### src/rtl/i2s_frame_pairer_pkg.sv
// ----------------------------------------------------------------------------
// i2s_pkg
//   Shared types and constants for the I2S frame pairer.
//   - DEFAULT_BITS_PRECISION : default sample width in bits
//   - stereo_frame_t         : one stereo frame, left sample in the upper half
//   - pair_state_e           : pairing FSM states (waiting for left / holding left)
//   - pack_frame()           : builds a frame from a left and a right sample
// ----------------------------------------------------------------------------
package i2s_pkg;

    localparam int DEFAULT_BITS_PRECISION = 24;

    typedef struct packed {
        logic [DEFAULT_BITS_PRECISION-1:0] l;
        logic [DEFAULT_BITS_PRECISION-1:0] r;
    } stereo_frame_t;

    typedef enum logic {
        WAIT_L = 1'b0,
        HAVE_L = 1'b1
    } pair_state_e;

    function automatic stereo_frame_t pack_frame(
        input logic [DEFAULT_BITS_PRECISION-1:0] left,
        input logic [DEFAULT_BITS_PRECISION-1:0] right
    );
        stereo_frame_t f;
        f.l = left;
        f.r = right;
        return f;
    endfunction

endpackage

### src/rtl/i2s_frame_pairer_sync_fifo.sv
// ----------------------------------------------------------------------------
// sync_fifo
//   Single-clock show-ahead FIFO. The head entry is visible on rd_data
//   whenever the FIFO is not empty, and rd_data is forced to zero when empty.
//   A pop is honoured only when not empty; a push is honoured when not full,
//   or when full but a pop is accepted in the same cycle.
// Ports
//   clk      : clock
//   rst      : asynchronous reset, active-low
//   push     : write request, wr_data is the entry
//   wr_data  : entry to write
//   pop      : remove the head entry
//   rd_data  : head entry (show-ahead), zero when empty
//   full     : count == DEPTH
//   empty    : count == 0
//   count    : entries currently stored (0..DEPTH)
//   dropped  : push refused this cycle because the FIFO was full
// ----------------------------------------------------------------------------
module sync_fifo #(
    parameter  int WIDTH = 48,
    parameter  int DEPTH = 4,
    localparam int AW    = $clog2(DEPTH)
) (
    input  logic             clk,
    input  logic             rst,
    input  logic             push,
    input  logic [WIDTH-1:0] wr_data,
    input  logic             pop,
    output logic [WIDTH-1:0] rd_data,
    output logic             full,
    output logic             empty,
    output logic [AW:0]      count,
    output logic             dropped
);

    logic [WIDTH-1:0] mem [DEPTH];
    logic [AW-1:0]    wr_ptr;
    logic [AW-1:0]    rd_ptr;
    logic [AW:0]      count_q;
    logic             do_push;
    logic             do_pop;

    assign full    = (count_q == (AW+1)'(DEPTH));
    assign empty   = (count_q == '0);
    assign count   = count_q;

    // A pop frees a slot in the same cycle, so a full FIFO still takes a push
    // when the consumer is draining the head at the same edge.
    assign do_pop  = pop && !empty;
    assign do_push = push && (!full || do_pop);
    assign dropped = push && !do_push;

    assign rd_data = empty ? '0 : mem[rd_ptr];

    // Storage is not reset; the empty gating on rd_data hides stale contents.
    always_ff @(posedge clk) begin
        if (do_push) begin
            mem[wr_ptr] <= wr_data;
        end
    end

    // Pointers wrap naturally at DEPTH (power of two); count is tracked
    // separately so full and empty are unambiguous.
    always_ff @(posedge clk or negedge rst) begin
        if (!rst) begin
            wr_ptr  <= '0;
            rd_ptr  <= '0;
            count_q <= '0;
        end else begin
            if (do_push) begin
                wr_ptr <= wr_ptr + 1'b1;
            end
            if (do_pop) begin
                rd_ptr <= rd_ptr + 1'b1;
            end
            case ({do_push, do_pop})
                2'b10:   count_q <= count_q + 1'b1;
                2'b01:   count_q <= count_q - 1'b1;
                default: count_q <= count_q;
            endcase
        end
    end

endmodule

### src/rtl/i2s_frame_pairer.sv
// ----------------------------------------------------------------------------
// i2s_frame_pairer
//   Pairs each left sample from the I2S receiver with the following right
//   sample into a stereo frame, buffers frames in a small FIFO and offers
//   them to the mixer over valid/ready. Reports channel-order errors and
//   FIFO overflow.
// Ports
//   sck            : bit clock, the only clock
//   rst            : asynchronous reset, active-low
//   in_data        : sample from the I2S receiver
//   in_en          : one-cycle strobe qualifying in_data
//   in_left_rightn : 1 = left sample, 0 = right sample
//   out_l_data     : left sample of the head frame (0 when empty)
//   out_r_data     : right sample of the head frame (0 when empty)
//   out_valid      : a head frame is present
//   out_ready      : consumer takes the head frame
//   fifo_count     : frames stored (0..DEPTH)
//   sync_err       : one-cycle pulse per channel-order violation
//   overflow       : sticky, a frame was dropped because the FIFO was full
//   ovf_clr        : synchronous clear of overflow (a new drop wins)
// ----------------------------------------------------------------------------
module i2s_frame_pairer
    import i2s_pkg::*;
#(
    parameter  int BITS_PRECISION = DEFAULT_BITS_PRECISION,
    parameter  int DEPTH          = 4,
    localparam int AW             = $clog2(DEPTH)
) (
    input  logic                      sck,
    input  logic                      rst,
    input  logic [BITS_PRECISION-1:0] in_data,
    input  logic                      in_en,
    input  logic                      in_left_rightn,
    output logic [BITS_PRECISION-1:0] out_l_data,
    output logic [BITS_PRECISION-1:0] out_r_data,
    output logic                      out_valid,
    input  logic                      out_ready,
    output logic [AW:0]               fifo_count,
    output logic                      sync_err,
    output logic                      overflow,
    input  logic                      ovf_clr
);

    localparam int FW = 2 * BITS_PRECISION;

    pair_state_e               state;
    logic [BITS_PRECISION-1:0] held_left;
    logic                      frame_push;
    logic [FW-1:0]             frame_data;
    logic [FW-1:0]             head_frame;
    logic                      fifo_full;
    logic                      fifo_empty;
    logic                      fifo_dropped;

    // A frame is completed by a right sample arriving while a left is held.
    assign frame_push = in_en && !in_left_rightn && (state == HAVE_L);
    assign frame_data = {held_left, in_data};

    sync_fifo #(
        .WIDTH (FW),
        .DEPTH (DEPTH)
    ) u_fifo (
        .clk     (sck),
        .rst     (rst),
        .push    (frame_push),
        .wr_data (frame_data),
        .pop     (out_ready),
        .rd_data (head_frame),
        .full    (fifo_full),
        .empty   (fifo_empty),
        .count   (fifo_count),
        .dropped (fifo_dropped)
    );

    assign out_valid  = !fifo_empty;
    assign out_l_data = head_frame[FW-1:BITS_PRECISION];
    assign out_r_data = head_frame[BITS_PRECISION-1:0];

    // Pairing FSM. A right sample with no held left is discarded; a second
    // left replaces the held one. Both cases raise a one-cycle sync_err.
    always_ff @(posedge sck or negedge rst) begin
        if (!rst) begin
            state     <= WAIT_L;
            held_left <= '0;
            sync_err  <= 1'b0;
        end else begin
            sync_err <= 1'b0;
            if (in_en) begin
                case (state)
                    WAIT_L: begin
                        if (in_left_rightn) begin
                            held_left <= in_data;
                            state     <= HAVE_L;
                        end else begin
                            sync_err  <= 1'b1;
                        end
                    end
                    HAVE_L: begin
                        if (in_left_rightn) begin
                            held_left <= in_data;
                            sync_err  <= 1'b1;
                        end else begin
                            state     <= WAIT_L;
                        end
                    end
                    default: state <= WAIT_L;
                endcase
            end
        end
    end

    // Sticky overflow; a drop in the same cycle as a clear keeps it set.
    always_ff @(posedge sck or negedge rst) begin
        if (!rst) begin
            overflow <= 1'b0;
        end else if (fifo_dropped) begin
            overflow <= 1'b1;
        end else if (ovf_clr) begin
            overflow <= 1'b0;
        end
    end

    // fifo_full is implied by fifo_dropped; kept for visibility in debug.
    logic unused_full;
    assign unused_full = fifo_full;

endmodule

### config.mk
export PLATFORM = ihp-sg13g2
export DESIGN_NAME = i2s_frame_pairer
export DESIGN_NICKNAME = d
export VERILOG_FILES = /design/src/rtl/i2s_frame_pairer_pkg.sv /design/src/rtl/i2s_frame_pairer_sync_fifo.sv /design/src/rtl/i2s_frame_pairer.sv
export SDC_FILE = /design/constraint.sdc
export NUM_CORES = 1
export LEC_CHECK = 0
export BUFFER_PORTS_ARGS = -buffer_cell sg13g2_buf_2
export CORE_UTILIZATION = 40
export DETAILED_ROUTE_END_ITERATION = 16
export SYNTH_ARGS = -nofsm -noshare
export SYNTH_HDL_FRONTEND = slang
export SYNTH_SLANG_ARGS = --single-unit
### constraint.sdc
create_clock -name sck -period 2.3 [get_ports sck]
set_input_delay 0 -clock sck [delete_from_list [all_inputs] [get_ports sck]]
set_output_delay 0 -clock sck [all_outputs]
set_load 0.005 [all_outputs]
==> run metrics <==
htree depth=3; # fillers=2,409; post-route cell area=0.0226 sq mm; # diodes=0; reg2reg setup slack=0.55 ns; Tap Cells=0; largest family of logic cells by synthesized area=multiplexers; post-synthesis simple-gate area fraction=0.0402; largest net degree at the start of global routing=9; # setup viols final=0; Routed Metal2 length=16.6 mm; count of input and output buffers=83; Fin Setup TNS=0 ns; Synth Register Bits=226; synthesized area=0.0184 sq mm; Vias/cell=5.66; Yosys top cell area share=0.603; Clock Latency Late Sink=0.29 ns; Placement Cell Area=0.0204 sq mm; Ys Warns=1; CP arrival=1.92 ns; Least-Margin Pin Slew=0.422 ns; Leak=1590 nW; Hold WC Path Type=in -> reg; mux contribution to synthesized area=0.313; Metal4 routed WL=138 um; Crit. Startpoint=state$_DFFE_PN0P_; worst-case reg-to-reg path depth=6; Ports=84; routability congestion estimate=0.479; Die Ht=249 um; CP top delay family=simple AND/OR/NAND/NOR gates; CTS root buffer=buf_8; Max Slew Vio Count=0; RSZ-0062 raised after global routing=false; Startpoint Class=flip-flop; cell taking the most area after synthesis=dfrbpq_1; Initial Utilization=0.406; Post-CTS Setup Inserts=0; routed len/inst=30.4 um; Iter 0 DRT Violations=185; hold buffers post-CTS=30; pins over their fanout limit=0; max cap viols=0; Num CTS Buffers=38; library cells used by synthesis=26; Tmin final=1.75 ns; Worst Skew=0.00746 ns; Achievable Freq=0.571 GHz; clock slew at reported path FFs=0.03 ns; Die X=249 um; initial antenna violation count=0; clk sink count=226; number of buffers and inverters on the critical path=2; num rows=56; number of stages on the worst setup path=6; layout cell share with drive strength beyond 1=0.138; Tcrit/Tclk final=0.762; WHS=0.250 ns; gr ovfl total=0; FF-to-FF Start=state$_DFFE_PN0P_; register area share after synthesis=0.603; status=complete, no violations; count of nets after finishing=1,032; Vias=5,686; CP Data Required Time=2.47 ns; DRC=0; core area=0.0452 sq mm; CTS tree=done; PD cells=673 mW/mm^2; slowest cell delay on critical path=0.33 ns; Setup crit end kind=flip-flop; Setup CP Type=reg -> reg; GRT Overall Usage=0.0655; Area Growth Syn to Fin=23.1%; FF-to-FF End=u_fifo.mem[0][4]$_DFFE_PP_; Detail Route Antenna Nets=0; cts repair resizes=0; XOR/XNOR share of the synthesized area=0.00316; critical-path cell list=nand3b_1, a21o_1, nor3_2, buf_2, buf_1, mux2_1; maximum root-to-sink buffer count=3; WL Metal3=13.8 mm; Die ar.=0.0622 sq mm; synthesized area per cell=28.8 sq um; Worst setup endpoint=u_fifo.mem[0][4]$_DFFE_PP_; DR pass1 iterations=4; synthesized netlist cell count=638; dpl hpwl=22.9 mm; Fin. Hold Viols=0; crit path max fanout=8; top cells by area, synth=dfrbpq_1, mux2_1, mux4_1, nor2b_1, buf_8; first-pass GRT wire length=46.8 mm; Routed WL=30.5 mm; Peak VDD IR=6070 uV; post-synthesis compound-gate area fraction=0.00513; slowest CP cell=nor3_2; uppermost layer routed=Metal4; Slew HR=0.832; number of global-route vias before repair=6,424
-- cells in the final DEF, fill, tap and decap left out --
master         Yosys  final
buf_4             11      3
nand3_1            8      8
tiehi              1    192
xnor2_1            4      4
a21oi_1            4      4
nor2b_2            1      1
nor2_1             4      4
nor2b_1           48     48
mux2_1           216    216
nor3_1             1      1
nand3b_1           2      2
or3_1              1      1
nand2_1            7      7
o21ai_1            5      5
buf_8             11      9
and2_1             2      2
dfrbpq_1         226    226
mux4_1            48     48
buf_16             0     33
nor3_2             2      2
nand4_1            1      1
inv_1              4      4
a21o_1             1      1
buf_1             16     59
nand2b_1           2      2
buf_2             11     90
dlygate4sd3_1      0     30
nor2_2             1      1
-- sequential cells by signal, indices dropped and copies added, names as in the netlist --
| register | cells |
|---|---|
| held_left | 24 |
| overflow | 1 |
| state | 1 |
| sync_err | 1 |
| u_fifo.count | 3 |
| u_fifo.mem | 192 |
| u_fifo.rd_ptr | 2 |
| u_fifo.wr_ptr | 2 |
-- per-stage QoR --
step           utilization  cells  setup slack (ns)  total power, mW
6_report             0.500   1004             0.548             15.2
5_1_grt              0.500   1004             0.374             15.8
4_1_cts              0.500   1004             0.523             15.3
3_5_place_dp         0.451    932             0.534             11.8
3_3_place_gp         0.451    932             0.545             11.7
2_1_floorplan            -    829              1.18             10.9
-- routing by layer --
| layer | track usage | up-vias |
|---|---|---|
| Metal1 | - | 3085 |
| Metal2 | 0.158 | 2574 |
| Metal3 | 0.108 | 27 |
| Metal4 | 0 | 0 |
| Metal5 | 0 | - |
-- area by class of cell --
class                   instances  area [sq um]  area share
inverters                       4          21.8    0.000963
clock buffers                  42          1710      0.0756
tie cells                     192          1390      0.0616
flip-flops and latches        226         11100       0.490
multi-input cells             358          6640       0.294
repair buffers                182          1780      0.0786
-- cells in the mapped netlist (all sizes together) --
cell type and number:
buf 49, nand3b 2, nand4 1, nand2b 2, a21o 1, tiehi 1, inv 4, nor2b 49
nand2 7, or3 1, nor2 5, mux2 216, dfrbpq 226, mux4 48, xnor2 4, o21ai 5
a21oi 4, and2 2, nand3 8, nor3 3
-- worst reg2reg max path, stage delays in order (launching register included) --
cell and delay [ns]:
dfrbpq_1 0.20, nand3b_1 0.25, a21o_1 0.21, nor3_2 0.33, buf_2 0.24, buf_1 0.21
mux2_1 0.20
-- power breakdown --
group	internal (mW)	switching, mW	total (mW)
clock	2.37	1.17	3.54
sequential	7.72	0.657	8.38
combinational	2.33	0.972	3.30
-- worst min-delay path by stage --
stage               startpoint                 to  slack [ns]  cells after the start
finish                   in_en  state$_DFFE_PN0P_        0.25                      3
global route             in_en  state$_DFFE_PN0P_        0.24                      3
CTS                      in_en  state$_DFFE_PN0P_        0.22                      3
detailed placement       in_en  state$_DFFE_PN0P_        0.17                      2
global placement         in_en  state$_DFFE_PN0P_        0.16                      2
floorplan                in_en  state$_DFFE_PN0P_        0.07                      1
-- logic make-up (layout without fill, tap and decap cells) --
logic type | after synthesis | count (layout)
and+or+nand+nor | 80 | 80
other | 1 | 192
muxes | 264 | 264
AOI/OAI and AO/OA | 10 | 10
xor gates and xnor gates | 4 | 4
buffers and inverters | 53 | 228
DFF | 226 | 226
(Power assumes the default switching activity.)
